The PDK used here is IHP SG13G2 with a modified .lib file: the timing, capacitance and power values were changed, while the .lef, .gds and wire RC files are unchanged. All results below are for the modified .lib, and differ from what the original PDK gives.

==> config.mk <==
export PLATFORM = ihp-sg13g2
export DESIGN_NAME = core_pipe_fetch_req
export DESIGN_NICKNAME = d
export VERILOG_FILES = /design/src/rtl/core_pipe_fetch_req_pkg.sv /design/src/rtl/core_pipe_fetch_req_fifo.sv /design/src/rtl/core_pipe_fetch_req.sv
export SDC_FILE = /design/constraint.sdc
export NUM_CORES = 1
export LEC_CHECK = 0
export BUFFER_PORTS_ARGS = -buffer_cell sg13g2_buf_4
export CAP_MARGIN = 25
export CORE_ASPECT_RATIO = 1.25
export CORE_MARGIN = 20
export CORE_UTILIZATION = 40
export DETAILED_ROUTE_END_ITERATION = 8
export LIB_FILES = /design/modified/sg13g2_stdcell_typ_1p20V_25C.lib
export SYNTH_ARGS = -nofsm -noshare
export SYNTH_HDL_FRONTEND = slang
export SYNTH_HIERARCHICAL = 1
export SYNTH_SLANG_ARGS = --single-unit
==> constraint.sdc <==
create_clock -name g_clk -period 12.5 [get_ports g_clk]
set_clock_uncertainty 0.15 [all_clocks]
set_input_delay 2.5 -clock g_clk [delete_from_list [all_inputs] [get_ports g_clk]]
set_output_delay 2.5 -clock g_clk [all_outputs]
set_load 0.03 [all_outputs]
==> src/rtl/core_pipe_fetch_req_pkg.sv <==
// Shared fetch-front-end constants and the inflight tracker entry layout.
// The buffer capacity here is the same one the fetch data buffer is sized from.
package core_pipe_fetch_req_pkg;

    localparam int FETCH_BUF_BYTES = 12;
    localparam int FETCH_OFF_W     = 2;

    typedef struct packed {
        logic                   discard;
        logic [FETCH_OFF_W-1:0] off;
    } fetch_inflight_t;

    // Bytes delivered by a request starting at halfword offset off within a doubleword
    function automatic logic [3:0] fetch_nbytes(input logic [FETCH_OFF_W-1:0] off);
        return 4'd8 - {1'b0, off, 1'b0};
    endfunction

endpackage

==> src/rtl/core_pipe_fetch_req_fifo.sv <==
// In-order tracker of granted, unanswered fetch requests.
// A mark-all-discard also tags an entry pushed in the same cycle.
module core_pipe_fetch_req_fifo
    import core_pipe_fetch_req_pkg::*;
#(
    parameter int DEPTH = 2,
    parameter int CW    = $clog2(DEPTH + 1)
) (
    input  logic            g_clk,
    input  logic            g_resetn,
    input  logic            push,
    input  fetch_inflight_t push_entry,
    input  logic            pop,
    input  logic            discard_all,
    output fetch_inflight_t head,
    output logic [CW-1:0]   count
);

    localparam int PW = (DEPTH > 1) ? $clog2(DEPTH) : 1;

    logic [PW-1:0]   wr_ptr_reg;
    logic [PW-1:0]   rd_ptr_reg;
    logic [CW-1:0]   count_reg;
    fetch_inflight_t entries [DEPTH];

    function automatic logic [PW-1:0] ptr_inc(input logic [PW-1:0] p);
        return (p == PW'(DEPTH - 1)) ? '0 : p + 1'b1;
    endfunction

    genvar gi;
    generate
        for (gi = 0; gi < DEPTH; gi++) begin : g_entry
            fetch_inflight_t entry_reg;

            always_ff @(posedge g_clk) begin
                if (!g_resetn) begin
                    entry_reg <= '0;
                end else if (push && (wr_ptr_reg == PW'(gi))) begin
                    entry_reg.off     <= push_entry.off;
                    entry_reg.discard <= push_entry.discard | discard_all;
                end else if (discard_all) begin
                    entry_reg.discard <= 1'b1;
                end
            end

            assign entries[gi] = entry_reg;
        end
    endgenerate

    always_ff @(posedge g_clk) begin
        if (!g_resetn) begin
            wr_ptr_reg <= '0;
            rd_ptr_reg <= '0;
            count_reg  <= '0;
        end else begin
            if (push) wr_ptr_reg <= ptr_inc(wr_ptr_reg);
            if (pop)  rd_ptr_reg <= ptr_inc(rd_ptr_reg);
            count_reg <= count_reg + CW'(push) - CW'(pop);
        end
    end

    // A response with nothing outstanding means the memory side lost sync
    always_ff @(posedge g_clk) begin
        if (g_resetn && pop) assert (count_reg != '0);
    end

    assign head  = entries[rd_ptr_reg];
    assign count = count_reg;

endmodule

==> src/rtl/core_pipe_fetch_req.sv <==
// Fetch request issue, response alignment and redirect handling ahead of the fetch buffer.
// Optional CORE_FETCH_ERR_HALT_EN: stop issuing after an error response until the next redirect.
module core_pipe_fetch_req
    import core_pipe_fetch_req_pkg::*;
#(
    parameter logic [63:0] PC_RESET     = 64'h0000_0000_8000_0000,
    parameter int          BUF_BYTES    = FETCH_BUF_BYTES,
    parameter int          MAX_INFLIGHT = 2
) (
    input  logic        g_clk,
    input  logic        g_resetn,
    input  logic        cf_req,
    input  logic [63:0] cf_target,
    output logic        cf_ack,
    output logic        imem_req,
    input  logic        imem_gnt,
    output logic [63:0] imem_addr,
    input  logic        imem_rsp_valid,
    input  logic [63:0] imem_rsp_rdata,
    input  logic        imem_rsp_error,
    input  logic [4:0]  buf_depth,
    output logic        buf_flush,
    output logic [63:0] buf_data,
    output logic        buf_error,
    output logic        buf_fill_2,
    output logic        buf_fill_4,
    output logic        buf_fill_6,
    output logic        buf_fill_8
);

    localparam int CW = $clog2(MAX_INFLIGHT + 1);

    logic [63:0]            fetch_ptr_reg, fetch_ptr_next;
    logic [6:0]             inflight_bytes_reg, inflight_bytes_next;
    logic                   req_hold_reg;
    logic                   halt_reg;
    logic [FETCH_OFF_W-1:0] off;
    logic [3:0]             nb, rsp_nb;
    logic [6:0]             fetch_room;
    logic                   issue_ok, push, rsp_live;
    fetch_inflight_t        head;
    logic [CW-1:0]          inflight_cnt;

    assign off        = fetch_ptr_reg[2:1];
    assign nb         = fetch_nbytes(off);
    assign imem_addr  = {fetch_ptr_reg[63:3], 3'b000};
    assign fetch_room = 7'(buf_depth) + inflight_bytes_reg + 7'(nb);
    assign issue_ok   = (int'(inflight_cnt) < MAX_INFLIGHT) && (fetch_room <= 7'(BUF_BYTES));

    // Once raised, the request holds until granted regardless of buffer movement
    assign imem_req  = g_resetn & (req_hold_reg | (issue_ok & ~halt_reg));
    assign cf_ack    = g_resetn & cf_req & ~(imem_req & ~imem_gnt);
    assign buf_flush = cf_ack;
    assign push      = imem_req & imem_gnt;

    core_pipe_fetch_req_fifo #(
        .DEPTH (MAX_INFLIGHT),
        .CW    (CW)
    ) u_fifo (
        .g_clk       (g_clk),
        .g_resetn    (g_resetn),
        .push        (push),
        .push_entry  ('{discard: 1'b0, off: off}),
        .pop         (imem_rsp_valid),
        .discard_all (cf_ack),
        .head        (head),
        .count       (inflight_cnt)
    );

    assign rsp_live   = g_resetn & imem_rsp_valid & ~head.discard & ~cf_ack;
    assign rsp_nb     = fetch_nbytes(head.off);
    assign buf_data   = rsp_live ? (imem_rsp_rdata >> {head.off, 4'b0000}) : '0;
    assign buf_error  = rsp_live & imem_rsp_error;
    assign buf_fill_8 = rsp_live & (head.off == 2'd0);
    assign buf_fill_6 = rsp_live & (head.off == 2'd1);
    assign buf_fill_4 = rsp_live & (head.off == 2'd2);
    assign buf_fill_2 = rsp_live & (head.off == 2'd3);

`ifdef CORE_FETCH_ERR_HALT_EN
    always_ff @(posedge g_clk) begin
        if (!g_resetn)                       halt_reg <= 1'b0;
        else if (cf_ack)                     halt_reg <= 1'b0;
        else if (rsp_live && imem_rsp_error) halt_reg <= 1'b1;
    end
`else
    assign halt_reg = 1'b0;
`endif

    // Discarded entries carry no byte credit, so a redirect simply zeroes the tally
    always_comb begin
        fetch_ptr_next      = fetch_ptr_reg;
        inflight_bytes_next = inflight_bytes_reg;
        if (cf_ack) begin
            fetch_ptr_next      = {cf_target[63:1], 1'b0};
            inflight_bytes_next = '0;
        end else begin
            if (push) fetch_ptr_next = imem_addr + 64'd8;
            inflight_bytes_next = inflight_bytes_reg
                                + (push     ? 7'(nb)     : 7'd0)
                                - (rsp_live ? 7'(rsp_nb) : 7'd0);
        end
    end

    always_ff @(posedge g_clk) begin
        if (!g_resetn) begin
            fetch_ptr_reg      <= PC_RESET;
            inflight_bytes_reg <= '0;
            req_hold_reg       <= 1'b0;
        end else begin
            fetch_ptr_reg      <= fetch_ptr_next;
            inflight_bytes_reg <= inflight_bytes_next;
            req_hold_reg       <= imem_req & ~imem_gnt;
        end
    end

endmodule

==> ihp-sg13g2_excerpts/config.mk <==
# Excerpt of ihp-sg13g2/config.mk
# The design's config.mk overrides what is set with ?=.
export DONT_USE_CELLS += \
sg13g2_lgcp_1 \
sg13g2_sighold \
sg13g2_slgcp_1 \
sg13g2_dfrbp_2
export IO_PLACER_V ?= Metal2
export IO_PLACER_H ?= Metal3
export CORE_MARGIN ?= 17.5
export PLACE_DENSITY ?= 0.65
export MIN_ROUTING_LAYER    ?= Metal2
export MAX_ROUTING_LAYER    ?= Metal5
==> ihp-sg13g2_excerpts/tech.lef <==
# Excerpt of ihp-sg13g2/lef/sg13g2_tech.lef
LAYER Metal1
  TYPE ROUTING ;
  DIRECTION HORIZONTAL ;
  PITCH 0.42 ;
  WIDTH 0.16 ;
END Metal1
LAYER Metal2
  TYPE ROUTING ;
  DIRECTION VERTICAL ;
  PITCH 0.48 ;
  WIDTH 0.20 ;
END Metal2
LAYER Metal3
  TYPE ROUTING ;
  DIRECTION HORIZONTAL ;
  PITCH 0.42 ;
  WIDTH 0.20 ;
END Metal3
LAYER Metal4
  TYPE ROUTING ;
  DIRECTION VERTICAL ;
  PITCH 0.48 ;
  WIDTH 0.20 ;
END Metal4
LAYER Metal5
  TYPE ROUTING ;
  DIRECTION HORIZONTAL ;
  PITCH 0.42 ;
  WIDTH 0.20 ;
END Metal5
# Excerpt of ihp-sg13g2/lef/sg13g2_stdcell.lef
SITE CoreSite
  CLASS CORE ;
  SIZE 0.48 BY 3.78 ;
END CoreSite
==> ihp-sg13g2_excerpts/setRC.tcl <==
# Excerpt of ihp-sg13g2/setRC.tcl
# Resistance in kohm and capacitance in pF, per um of wire. Final timing uses extracted values instead.
set_layer_rc -layer Metal2 -resistance 2.53519E-03 -capacitance 1.69121E-04
set_layer_rc -layer Metal3 -resistance 1.54329E-03 -capacitance 1.82832E-04
set_layer_rc -layer Metal4 -resistance 6.31424E-04 -capacitance 1.66454E-04
set_layer_rc -layer Metal5 -resistance 6.84051E-04 -capacitance 8.57431E-05
set_wire_rc -signal -resistance 2.07259E-03 -capacitance 1.73072E-04
set_wire_rc -clock -resistance 2.48603E-03 -capacitance 1.44812E-04
==> ihp-sg13g2_excerpts/modified/cells.lib <==
/* modified .lib (not the original values) */
/* Excerpt of the modified library that the flow read. Cells: for some kinds of gate, the type with
   the most instances after synthesis. It also covers part of the worst setup path after layout.
   Some of that path's arcs have their delay table, with only the index points near the path's slews
   and loads. Of an arc's conditions, only those that set its delay on the path are kept. The other
   tables are samples, cut to their first index points. Everything else is left out. */
/* /design/modified/sg13g2_stdcell_typ_1p20V_25C.lib (modified) */
library (sg13g2_stdcell_typ_1p20V_25C) {
  delay_model : table_lookup;
  capacitive_load_unit (1,pf);
  leakage_power_unit : "1pW";
  time_unit : "1ns";
  voltage_unit : "1V";
  nom_voltage : 1.2;
  power_lut_template (POWER_7x7ds1) {
    variable_1 : input_transition_time;
    variable_2 : total_output_net_capacitance;
  }
  lu_table_template (TIMING_DELAY_7x7ds1) {
    variable_1 : input_net_transition;
    variable_2 : total_output_net_capacitance;
  }
  power_lut_template (passive_POWER_7x1ds1) {
    variable_1 : input_transition_time;
  }
  cell (sg13g2_a21oi_1) {
    area : 9.072;
    cell_leakage_power : 49.2251;
    pin (Y) {
      direction : "output";
      function : "!((A1*A2)+B1)";
    }
    pin (A1) {
      direction : "input";
      capacitance : 0.00271253;
      rise_capacitance : 0.00268733;
      fall_capacitance : 0.00273773;
    }
    pin (A2) {
      direction : "input";
      capacitance : 0.00274454;
      rise_capacitance : 0.00278624;
      fall_capacitance : 0.00270284;
    }
    pin (B1) {
      direction : "input";
      capacitance : 0.00259046;
      rise_capacitance : 0.00265392;
      fall_capacitance : 0.00252701;
    }
  }
  cell (sg13g2_a21oi_2) {
    area : 14.5152;
    pin (Y) {
      direction : "output";
      function : "!((A1*A2)+B1)";
      timing () {
        related_pin : "A1";
        timing_sense : negative_unate;
        timing_type : combinational;
        cell_fall (TIMING_DELAY_7x7ds1) {
          index_1 ("0.0966, 0.174");
          index_2 ("0.001, 0.0468, 0.078");
          values ( \
            "0.0783804, 0.216062, 0.29559", \
            "0.0992183, 0.261361, 0.345469" \
          );
        }
      }
    }
    pin (A1) {
      direction : "input";
      capacitance : 0.00523174;
      rise_capacitance : 0.0051823;
      fall_capacitance : 0.00528116;
    }
    pin (A2) {
      direction : "input";
      capacitance : 0.00547225;
      rise_capacitance : 0.00555422;
      fall_capacitance : 0.00539028;
    }
    pin (B1) {
      direction : "input";
      capacitance : 0.0050761;
      rise_capacitance : 0.00520348;
      fall_capacitance : 0.0049487;
    }
  }
  cell (sg13g2_and2_1) {
    area : 9.072;
    cell_leakage_power : 105.96;
    pin (X) {
      direction : "output";
      function : "(A*B)";
      timing () {
        related_pin : "B";
        timing_sense : positive_unate;
        timing_type : combinational;
        cell_rise (TIMING_DELAY_7x7ds1) {
          index_1 ("0.174, 0.3294");
          index_2 ("0.001, 0.0234");
          values ( \
            "0.195347, 0.307967", \
            "0.24369, 0.360323" \
          );
        }
      }
    }
    pin (A) {
      direction : "input";
      capacitance : 0.00249171;
      rise_capacitance : 0.00249348;
      fall_capacitance : 0.00248993;
    }
    pin (B) {
      direction : "input";
      capacitance : 0.0024854;
      rise_capacitance : 0.00253771;
      fall_capacitance : 0.00243309;
    }
  }
  cell (sg13g2_buf_1) {
    area : 7.2576;
    cell_leakage_power : 43.0236;
    pin (X) {
      direction : "output";
      function : "A";
      timing () {
        related_pin : "A";
        timing_sense : positive_unate;
        timing_type : combinational;
        cell_rise (TIMING_DELAY_7x7ds1) {
          index_1 ("0.174, 0.3294, 0.6408, 1.263");
          index_2 ("0.0234, 0.039");
          values ( \
            "0.319357, 0.400821", \
            "0.379056, 0.460368", \
            "0.465645, 0.546259", \
            "0.589372, 0.66984" \
          );
        }
      }
    }
    pin (A) {
      direction : "input";
      capacitance : 0.00262553;
      rise_capacitance : 0.00265957;
      fall_capacitance : 0.0025915;
    }
  }
  cell (sg13g2_dfrbpq_1) {
    area : 48.9888;
    cell_leakage_power : 199.101;
    pin (Q) {
      direction : "output";
      function : "IQ";
      timing () {
        related_pin : "CLK";
        timing_sense : non_unate;
        timing_type : rising_edge;
        cell_rise (TIMING_DELAY_7x7ds1) {
          index_1 ("0.0186, 0.0966");
          index_2 ("0.001, 0.0234");
          values ( \
            "0.203206, 0.288023", \
            "0.252048, 0.337613" \
          );
        }
      }
    }
    pin (CLK) {
      direction : "input";
      capacitance : 0.00312974;
      rise_capacitance : 0.00335537;
      fall_capacitance : 0.0028665;
      internal_power () {
        rise_power (passive_POWER_7x1ds1) {
          index_1 ("0.0186, 0.0966, 0.174");
          values ( \
            "0.00850604, 0.00820859, 0.00822891" \
          );
        }
      }
    }
    pin (D) {
      direction : "input";
      capacitance : 0.00160417;
      rise_capacitance : 0.00159277;
      fall_capacitance : 0.00161558;
    }
    pin (RESET_B) {
      direction : "input";
      capacitance : 0.00574793;
      rise_capacitance : 0.00575915;
      fall_capacitance : 0.00573857;
    }
    ff (IQ,IQN) {
      clear : "RESET_B'";
      clocked_on : "CLK";
      next_state : "D";
    }
  }
  cell (sg13g2_inv_1) {
    area : 5.4432;
    cell_leakage_power : 42.8422;
    pin (Y) {
      direction : "output";
      function : "!(A)";
      timing () {
        related_pin : "A";
        timing_sense : negative_unate;
        timing_type : combinational;
        cell_rise (TIMING_DELAY_7x7ds1) {
          index_1 ("0.0186, 0.0966");
          index_2 ("0.001, 0.0234, 0.039");
          values ( \
            "0.0316696, 0.130741, 0.197331", \
            "0.0613434, 0.196164, 0.265407" \
          );
        }
      }
    }
    pin (A) {
      direction : "input";
      capacitance : 0.00326889;
      rise_capacitance : 0.00332789;
      fall_capacitance : 0.00320991;
    }
  }
  cell (sg13g2_mux2_1) {
    area : 18.144;
    cell_leakage_power : 96.0722;
    pin (X) {
      direction : "output";
      function : "(!S*A0)+(S*A1)";
    }
    pin (A0) {
      direction : "input";
      capacitance : 0.0030308;
      rise_capacitance : 0.00307708;
      fall_capacitance : 0.00298451;
    }
    pin (A1) {
      direction : "input";
      capacitance : 0.00314422;
      rise_capacitance : 0.00319032;
      fall_capacitance : 0.00309813;
    }
    pin (S) {
      direction : "input";
      capacitance : 0.00550484;
      rise_capacitance : 0.00555528;
      fall_capacitance : 0.00545439;
    }
  }
  cell (sg13g2_mux2_2) {
    area : 19.9584;
    pin (X) {
      direction : "output";
      function : "(!S*A0)+(S*A1)";
      timing () {
        related_pin : "S";
        timing_sense : negative_unate;
        timing_type : combinational;
        when : "(A0 * !A1)";
        cell_fall (TIMING_DELAY_7x7ds1) {
          index_1 ("0.3294, 0.6408");
          index_2 ("0.001, 0.0468, 0.078");
          values ( \
            "0.252624, 0.33359, 0.372541", \
            "0.29869, 0.379503, 0.418896" \
          );
        }
      }
    }
    pin (A0) {
      direction : "input";
      capacitance : 0.00302157;
      rise_capacitance : 0.00306459;
      fall_capacitance : 0.00297853;
    }
    pin (A1) {
      direction : "input";
      capacitance : 0.00313404;
      rise_capacitance : 0.00317722;
      fall_capacitance : 0.00309087;
    }
    pin (S) {
      direction : "input";
      capacitance : 0.00549598;
      rise_capacitance : 0.00554657;
      fall_capacitance : 0.00544537;
    }
  }
  cell (sg13g2_nand2_1) {
    area : 7.2576;
    cell_leakage_power : 56.0595;
    pin (Y) {
      direction : "output";
      function : "!(A*B)";
    }
    pin (A) {
      direction : "input";
      capacitance : 0.00239532;
      rise_capacitance : 0.00242994;
      fall_capacitance : 0.0023607;
    }
    pin (B) {
      direction : "input";
      capacitance : 0.00247184;
      rise_capacitance : 0.0025697;
      fall_capacitance : 0.00237397;
    }
  }
  cell (sg13g2_nand3_1) {
    area : 9.072;
    pin (Y) {
      direction : "output";
      function : "!(A*B*C)";
      timing () {
        related_pin : "C";
        timing_sense : negative_unate;
        timing_type : combinational;
        cell_fall (TIMING_DELAY_7x7ds1) {
          index_1 ("0.174, 0.3294");
          index_2 ("0.001, 0.0234");
          values ( \
            "0.194784, 0.487857", \
            "0.240336, 0.576087" \
          );
        }
      }
    }
    pin (A) {
      direction : "input";
      capacitance : 0.00239021;
      rise_capacitance : 0.00242006;
      fall_capacitance : 0.00236035;
    }
    pin (B) {
      direction : "input";
      capacitance : 0.00249788;
      rise_capacitance : 0.00258538;
      fall_capacitance : 0.00241038;
    }
    pin (C) {
      direction : "input";
      capacitance : 0.00247271;
      rise_capacitance : 0.00257321;
      fall_capacitance : 0.00237221;
    }
  }
  cell (sg13g2_nor2_1) {
    area : 7.2576;
    cell_leakage_power : 66.3388;
    pin (Y) {
      direction : "output";
      function : "!(A+B)";
      internal_power () {
        related_pin : "B";
        rise_power (POWER_7x7ds1) {
          index_1 ("0.0186, 0.0966, 0.174");
          index_2 ("0.001, 0.0234, 0.039");
          values ( \
            "0.00154586, 0.001835, 0.00183673", \
            "0.00148813, 0.00165971, 0.00168429", \
            "0.00159477, 0.0016444, 0.00165758" \
          );
        }
      }
    }
    pin (A) {
      direction : "input";
      capacitance : 0.00301027;
      rise_capacitance : 0.00298206;
      fall_capacitance : 0.00303849;
    }
    pin (B) {
      direction : "input";
      capacitance : 0.00288987;
      rise_capacitance : 0.00296284;
      fall_capacitance : 0.00281689;
    }
  }
  cell (sg13g2_nor3_1) {
    area : 9.072;
    pin (Y) {
      direction : "output";
      function : "!(A+B+C)";
      timing () {
        related_pin : "C";
        timing_sense : negative_unate;
        timing_type : combinational;
        cell_rise (TIMING_DELAY_7x7ds1) {
          index_1 ("0.0966, 0.174");
          index_2 ("0.0234, 0.039, 0.0648");
          values ( \
            "0.291026, 0.430919, 0.661622", \
            "0.32196, 0.461534, 0.692465" \
          );
        }
      }
    }
    pin (A) {
      direction : "input";
      capacitance : 0.00298087;
      rise_capacitance : 0.00294043;
      fall_capacitance : 0.0030213;
    }
    pin (B) {
      direction : "input";
      capacitance : 0.00299204;
      rise_capacitance : 0.00298252;
      fall_capacitance : 0.00300156;
    }
    pin (C) {
      direction : "input";
      capacitance : 0.00286977;
      rise_capacitance : 0.00294642;
      fall_capacitance : 0.00279313;
    }
  }
  cell (sg13g2_o21ai_1) {
    area : 9.072;
    cell_leakage_power : 67.1192;
    pin (Y) {
      direction : "output";
      function : "!((A1+A2)*B1)";
      timing () {
        related_pin : "A2";
        timing_sense : negative_unate;
        timing_type : combinational;
        cell_rise (TIMING_DELAY_7x7ds1) {
          index_1 ("0.0186, 0.0966, 0.174, 0.3294");
          index_2 ("0.001, 0.0234");
          values ( \
            "0.104101, 0.385128", \
            "0.156457, 0.448546", \
            "0.193205, 0.510495", \
            "0.24622, 0.625656" \
          );
        }
      }
      internal_power () {
        related_pin : "B1";
        rise_power (POWER_7x7ds1) {
          index_1 ("0.0186, 0.0966, 0.174");
          index_2 ("0.001, 0.0234, 0.039");
          values ( \
            "0.00101842, 0.00132726, 0.00132267", \
            "0.000926194, 0.00118532, 0.00120876", \
            "0.00101536, 0.00109833, 0.00118033" \
          );
        }
      }
    }
    pin (A1) {
      direction : "input";
      capacitance : 0.00354013;
      rise_capacitance : 0.00363739;
      fall_capacitance : 0.00344287;
    }
    pin (A2) {
      direction : "input";
      capacitance : 0.00350763;
      rise_capacitance : 0.00370392;
      fall_capacitance : 0.00331134;
    }
    pin (B1) {
      direction : "input";
      capacitance : 0.00337011;
      rise_capacitance : 0.0034646;
      fall_capacitance : 0.00327562;
    }
  }
  cell (sg13g2_or2_1) {
    area : 9.072;
    cell_leakage_power : 72.3838;
    pin (X) {
      direction : "output";
      function : "(A+B)";
      timing () {
        related_pin : "A";
        timing_sense : positive_unate;
        timing_type : combinational;
        cell_rise (TIMING_DELAY_7x7ds1) {
          index_1 ("0.0186, 0.0966, 0.174");
          index_2 ("0.001, 0.0234");
          values ( \
            "0.0935687, 0.203086", \
            "0.15526, 0.265646", \
            "0.195045, 0.306874" \
          );
        }
      }
    }
    pin (A) {
      direction : "input";
      capacitance : 0.00244406;
      rise_capacitance : 0.00243471;
      fall_capacitance : 0.00245341;
    }
    pin (B) {
      direction : "input";
      capacitance : 0.00227415;
      rise_capacitance : 0.00232547;
      fall_capacitance : 0.00222282;
    }
  }
  cell (sg13g2_tiehi) {
    area : 7.2576;
    cell_leakage_power : 38.9043;
    pin (L_HI) {
      direction : "output";
      function : "1";
    }
  }
  cell (sg13g2_xnor2_1) {
    area : 14.5152;
    cell_leakage_power : 91.5405;
    pin (Y) {
      direction : "output";
      function : "!(A^B)";
    }
    pin (A) {
      direction : "input";
      capacitance : 0.00489096;
      rise_capacitance : 0.00491983;
      fall_capacitance : 0.00486208;
    }
    pin (B) {
      direction : "input";
      capacitance : 0.00442683;
      rise_capacitance : 0.00444536;
      fall_capacitance : 0.0044083;
    }
  }
  cell (sg13g2_xor2_1) {
    area : 14.5152;
    pin (X) {
      direction : "output";
      function : "(A^B)";
      timing () {
        related_pin : "A";
        timing_sense : positive_unate;
        timing_type : combinational;
        when : "!B";
        cell_rise (TIMING_DELAY_7x7ds1) {
          index_1 ("0.0186, 0.0966, 0.174");
          index_2 ("0.001, 0.0234");
          values ( \
            "0.137924, 0.394829", \
            "0.208708, 0.464312", \
            "0.256535, 0.510925" \
          );
        }
      }
    }
    pin (A) {
      direction : "input";
      capacitance : 0.00499838;
      rise_capacitance : 0.00505788;
      fall_capacitance : 0.00493889;
    }
    pin (B) {
      direction : "input";
      capacitance : 0.00446798;
      rise_capacitance : 0.00453859;
      fall_capacitance : 0.00439737;
    }
  }
}
The following results are with the modified .lib, not the original.
Word-level counts from Yosys, hierarchy flattened
Index checks and enable logic that the tools add are counted.
- output and inout bits: 136
- logic and storage cells: 71
- bits in registers: 82
- input bits: 139
- add/sub/neg operators: 11
- multiplexer cells: 13
- reductions and logical operators: 8
- $lt $le $gt $ge: 3
- bitwise logic cells: 21
- shifts and indexed selects: 1
- equal/unequal tests: 3
- operator list (cell ; number):
    2-to-1 mux 64 bit ; 3
    adder 64 x 4 -> 64 bit, second input constant ; 1
    right shift 64 x 6 -> 64 bit ; 1
    adder 7 x 4 -> 7 bit ; 2
    AND 1 bit ; 13
    2-to-1 mux 3 bit ; 3
    2-to-1 mux 4 bit ; 2
    subtractor 4 x 3 -> 4 bit, first input constant ; 2
    adder 5 x 7 -> 7 bit ; 1
    less-or-equal comparator 7 x 4 -> 1 bit, second input constant ; 1
    subtractor 7 x 4 -> 7 bit ; 1
    inverter 1 bit ; 6
    nonzero test 2 bit ; 3
    2-to-1 mux 1 bit ; 5
    equality test 2 bit, second input constant ; 2
    logical AND 1 bit ; 3
    adder 1 bit, second input constant ; 2
    adder 2 x 1 -> 2 bit ; 1
    equality test 2 x 1 -> 1 bit, second input constant ; 1
    >= comparator 2 bit, second input constant ; 1
    zero test 2 bit ; 1
    less-than comparator 2 bit, second input constant ; 1
    inverter 1 -> 2 bit ; 1
    OR reduction 2 bit ; 1
    2 further kinds ; 2

Longest topological paths before layout
- depth in word-level cells: 13
- depth in mapped cells: 20
- gate-level depth less buffers: 15

Cells and area by module
Netlist, hierarchy kept.
- modules (own cells, without submodules) (module ; times used ; area an instance (sq um) ; seq. area each (sq um) ; cells an instance):
    core_pipe_fetch_req ; 1 ; 12074.5 ; 3429.2 ; 991
    core_pipe_fetch_req_fifo ; 1 ; 889.0 ; 489.9 ; 51

Worst setup path after synthesis
No wires, ideal clock.
- path type: input-to-output
- from: input buf_depth[2]
- to: output cf_ack
- setup slack: 4066 ps
- stages: 15
- required time: 9850 ps
- data arrival time: 5784 ps
- cells stage by stage: xor2_1 > xnor2_1 > mux2_2 > a221oi_1 > o21ai_1 > o21ai_1 > nand2b_2 > a21oi_2 > o21ai_1 > or2_1 > buf_2 > inv_2 > buf_8 > buf_2 > buf_1
- longest elaborated chain between the ends: 9
- RTL lines (what ; line ; text):
    start, declared ; core_pipe_fetch_req.sv:21 ; input logic [4:0] buf_depth,
    adder 5 x 7 -> 7 bit ; core_pipe_fetch_req.sv:47 ; assign fetch_room = 7'(buf_depth) + inflight_bytes_reg + 7'(nb);
    adder 7 x 4 -> 7 bit ; core_pipe_fetch_req.sv:47 ;
    less-or-equal comparator 7 x 4 -> 1 bit ; core_pipe_fetch_req.sv:48 ; assign issue_ok = (int'(inflight_cnt) < MAX_INFLIGHT) && (fetch_room <= 7'(BUF_BYTES));
    logical AND 1 bit ; core_pipe_fetch_req.sv:48 ;
    bitwise OR 1 bit ; core_pipe_fetch_req.sv:51 ; assign imem_req = g_resetn & (req_hold_reg | (issue_ok & ~halt_reg));
    AND 1 bit ; core_pipe_fetch_req.sv:51 ;
    AND 1 bit ; core_pipe_fetch_req.sv:52 ; assign cf_ack = g_resetn & cf_req & ~(imem_req & ~imem_gnt);
    inverter 1 bit ; core_pipe_fetch_req.sv:52 ;
    AND 1 bit ; core_pipe_fetch_req.sv:52 ;
    end, declared ; core_pipe_fetch_req.sv:14 ; output logic cf_ack,
No other way between the ends.

Worst setup path after layout
- from: input buf_depth[2]
- to: output buf_data[56]
- longest elaborated chain between the ends: 12
- RTL lines (what ; line ; text):
    adder 5 x 7 -> 7 bit ; core_pipe_fetch_req.sv:47 ;
    adder 7 x 4 -> 7 bit ; core_pipe_fetch_req.sv:47 ;
    less-or-equal comparator 7 x 4 -> 1 bit ; core_pipe_fetch_req.sv:48 ;
    logical AND 1 bit ; core_pipe_fetch_req.sv:48 ;
    bitwise OR 1 bit ; core_pipe_fetch_req.sv:51 ;
    AND 1 bit ; core_pipe_fetch_req.sv:51 ;
    AND 1 bit ; core_pipe_fetch_req.sv:52 ;
    inverter 1 bit ; core_pipe_fetch_req.sv:52 ;
    AND 1 bit ; core_pipe_fetch_req.sv:52 ;
    inverter 1 bit ; core_pipe_fetch_req.sv:70 ; assign rsp_live = g_resetn & imem_rsp_valid & ~head.discard & ~cf_ack;
    AND 1 bit ; core_pipe_fetch_req.sv:70 ;
    2-to-1 mux 64 bit ; core_pipe_fetch_req.sv:72 ; assign buf_data = rsp_live ? (imem_rsp_rdata >> {head.off, 4'b0000}) : '0;
    end, declared ; core_pipe_fetch_req.sv:23 ; output logic [63:0] buf_data,
No other way between the ends.

Cells and area after synthesis, for the excerpt's cell types
- cells by type (cell ; number ; total area (sq um)):
    nor2_1 ; 153 ; 1110.4
    buf_1 ; 115 ; 834.6
    o21ai_1 ; 110 ; 997.9
    dfrbpq_1 ; 80 ; 3919.1
    and2_1 ; 80 ; 725.8
    a21oi_1 ; 69 ; 626.0
    nand2_1 ; 63 ; 457.2
    mux2_1 ; 44 ; 798.3
    nor3_1 ; 42 ; 381.0
    inv_1 ; 22 ; 119.8
    nand3_1 ; 20 ; 181.4
    xnor2_1 ; 17 ; 246.8
    xor2_1 ; 7 ; 101.6
    or2_1 ; 7 ; 63.5
    a21oi_2 ; 2 ; 29.0
    tiehi ; 2 ; 14.5
    mux2_2 ; 1 ; 20.0
    types not in the excerpt (19) ; 208 ; 2336.6
    total ; 1042 ; 12963.5

Slew, load and delay along the final worst setup path
Extracted parasitics: loads include the wires, and delays are computed at the effective capacitance, not at the whole load.
- path type: input-to-output
- arrival at the input port: 2.5000 ns
- arc by arc (cell ; pins ; edges ; wire delay to the input (ns) ; input slew (ns) ; fanout ; load capacitance (pF) ; cell delay (ns) ; output arrival (ns)):
    buf_4 ; A->X ; rise->rise ; 0.0001 ; 0.0002 ; 5 ; 0.0245 ; 0.1498 ; 2.6499
    xor2_1 ; A->X ; rise->rise ; 0.0004 ; 0.0736 ; 1 ; 0.0053 ; 0.2370 ; 2.8874
    xnor2_1 ; B->Y ; rise->rise ; 0.0000 ; 0.1504 ; 4 ; 0.0188 ; 0.4011 ; 3.2885
    mux2_2 ; S->X ; rise->fall ; 0.0002 ; 0.3927 ; 5 ; 0.0196 ; 0.2948 ; 3.5836
    o21ai_1 ; A2->Y ; fall->rise ; 0.0002 ; 0.0648 ; 2 ; 0.0088 ; 0.2347 ; 3.8185
    nand3_1 ; C->Y ; rise->fall ; 0.0001 ; 0.2645 ; 1 ; 0.0057 ; 0.2879 ; 4.1065
    o21ai_1 ; A2->Y ; fall->rise ; 0.0000 ; 0.1742 ; 1 ; 0.0024 ; 0.2126 ; 4.3192
    nand2b_2 ; A_N->Y ; rise->rise ; 0.0000 ; 0.1516 ; 4 ; 0.0224 ; 0.3097 ; 4.6289
    a21oi_2 ; A1->Y ; rise->fall ; 0.0005 ; 0.1459 ; 6 ; 0.0288 ; 0.1843 ; 4.8137
    buf_1 ; A->X ; fall->fall ; 0.0005 ; 0.1434 ; 6 ; 0.0265 ; 0.3027 ; 5.1170
    nor3_1 ; C->Y ; fall->rise ; 0.0002 ; 0.1665 ; 5 ; 0.0318 ; 0.3939 ; 5.5111
    buf_1 ; A->X ; rise->rise ; 0.0011 ; 0.4298 ; 8 ; 0.0301 ; 0.4413 ; 5.9535
    buf_1 ; A->X ; rise->rise ; 0.0008 ; 0.2444 ; 8 ; 0.0318 ; 0.3902 ; 6.3444
    and2_1 ; B->X ; rise->rise ; 0.0004 ; 0.2549 ; 1 ; 0.0061 ; 0.2468 ; 6.5916
    buf_4 ; A->X ; rise->rise ; 0.0001 ; 0.0680 ; 1 ; 0.0336 ; 0.2318 ; 6.8235
- data arrival time: 6.8240 ns
- required time: 9.8500 ns
- setup slack: 3.0260 ns

The following results are with the modified .lib, not the original.
==> run metrics <==
outcome finished, violations left; failing checks max-fanout violations; drt initial violations 384; via count 7590; Cell Area, Synth 0.0130 mm2; Largest register FFs 63; IR drop worst, VDD 2340 uV; PnR worst setup slack 3030 ps; Slew Viols, Final 0; Placed Cells 1341; row count 52; worst-case clock buffer depth 2; CP endpoint kind output pin; Slew @ Worst Pin 551 ps; cts repair resizes 0; first-pass GRT wire length 52700 um; Initial Util 41.0%; top cell type's share of synthesized area 30.2%; largest net degree at the start of global routing 17; crit-path cells buf_4 > xor2_1 > xnor2_1 > mux2_2 > o21ai_1 > nand3_1 > o21ai_1 > nand2b_2 > a21oi_2 > buf_1 > nor3_1 > buf_1 > buf_1 > and2_1 > buf_4; slowest stage delay, CP 440 ps; total track usage 9.44%; slew margin rel. 78.0%; Syn Inst Count 1042; DIE AREA 0.0485 mm2; initial antenna violation count 0; largest area contributor in the netlist dfrbpq_1; Core Area 0.0316 mm2; DRT antenna net count 0; vias per cell 5.59; port bufs 270; CTS tree built; count of hold buffers inserted by post-cts repair 0; layout cell share with drive strength beyond 1 21.6%; DR WL/cell 26.0 um; htree depth 4; RSZ-0062 raised after global routing false; Metal3 Routed Length 16900 um; Crit Path Class in -> out; DRC Markers 0; commonest cells after routing, fill and taps aside buf_4, nor2_1, o21ai_1, buf_1; post-route minimum period 9470 ps; Die Y-Extent 241 um; crit-path max FO 8; fin util 56.0%; fmax 0.106 GHz; most common cell after layout, fill and taps aside buf_4; Reg clk slew, reported paths 70 ps; crit path max-delay cell type buf_1; Final GP Congestion 0.558; Critical Path Source Type input pin; pre-CTS setup slack 3040 ps; Final setup viols 0; Num CTS Buffers 17; leakage 0.603 uW; Diodes inserted 0; synth warn 4; setup slack, reg-to-reg 6200 ps; placed standard-cell area 0.0169 mm2; top cell family by delay on the critical path buffers and inverters; Die W 201 um; Filler cells 1859; grt total ovfl 0; number of global-route vias before repair 7661; Max Used Layer Metal5; Hold Fails Final Rpt 0; Hold Path Class reg -> reg; synth top area cells dfrbpq_1, nor2_1, o21ai_1; fin cells 1358; max-cap violation count 0; Seq/Total Area, Yosys 30.2%; Worst path most repeated cell buf_1; Clk Latency, worst-skew pair 660 ps; Power Dens Cells 38.1 mW/mm2; Final period util 75.8%; dpl hpwl 29700 um; number of synthesized register bits 80; Post-CTS Repair Setup Buffers 0; Area growth syn-to-layout 36.5%; max-fanout violation count 1; Final TNS setup 0 ps; Root Driver buf_8; Nets 1499; Bufs and invs on worst path 5; data required time of the worst path 9850 ps; drt first pass iters 6; num ports 275; syn avg cell area 12.4 um2; CP arrival 6820 ps; Yosys cell types 36; clock sink count 80; WL final 35300 um; wire length on Metal2 17700 um; DR WL Metal4 672 um; tap cell count 0; fin area 0.0177 mm2
[final timing paths]
kind | from | endpoint | cells past startpoint
worst max-delay path | buf_depth[2] | buf_data[56] | 15
worst min-delay path | fetch_ptr_reg[50] | fetch_ptr_reg[50] | 2
worst max register to register | fetch_ptr_reg[2] | fetch_ptr_reg[4] | 21
worst min register to register | fetch_ptr_reg[50] | fetch_ptr_reg[50] | 2
[cell usage after synthesis]
cell and count:
a221oi_1 7, nand3_1 20, and2_1 80, and3_1 7, nand2_1 63, xor2_1 7
dfrbpq_1 80, nand2_2 1, or2_1 7, buf_1 115, buf_2 23, mux2_1 44
nand4_1 12, a21oi_1 69, o21ai_1 110, inv_1 22, nor4_1 9, or3_1 4
a22oi_1 57, tielo 1, nor2_1 153, xnor2_1 17, nand2b_2 1, inv_2 1
nand2b_1 32, a21o_1 25, tiehi 2, buf_4 4, nand3b_1 4, nor3_2 1
and4_1 4, mux2_2 1, buf_8 5, nor2b_1 10, a21oi_2 2, nor3_1 42
[layout make-up]
type | instances | area, um2 | area share (%)
tie cells | 85 | 617 | 3.49
multi-input cells | 789 | 7680 | 43.4
inverters | 23 | 127 | 0.718
clock buffers | 17 | 749 | 4.24
repair buffers | 364 | 4600 | 26.0
flip-flops and latches | 80 | 3920 | 22.2
[routing by layer]
layer   up-vias  GRT usage (%)
Metal5        -              0
Metal4        2              0
Metal3      117           15.5
Metal2     3349           22.9
Metal1     4122              -
[power by group]
group / internal, uW / switching [uW] / total (uW)
Sequential: 275 / 9.18 / 285
Clock: 161 / 93.6 / 255
Combinational: 53.0 / 81.6 / 135
Total: 489 / 184 / 674
[tightest hold or removal path, stage by stage, from the launching register on]
cell      delay (ps)
dfrbpq_1         270
a21oi_1           70
nor2_1            40
[cell families after synthesis]
family / share of synthesized area, %
XOR/XNOR: 2.69
other: 0.168
AO/OA/AOI/OAI: 20.8
AND/OR/NAND/NOR: 29.5
flip-flops: 30.2
buffers and inverters: 10.4
multiplexers: 6.31
[stage by stage]
stage	total power [uW]	hold slack, ps
after global placement	424	243
after floorplan	369	203
final	674	256
after CTS	680	259
after global routing	705	270
after detailed placement	425	233
No activity file was read; power rests on OpenSTA's default activity.
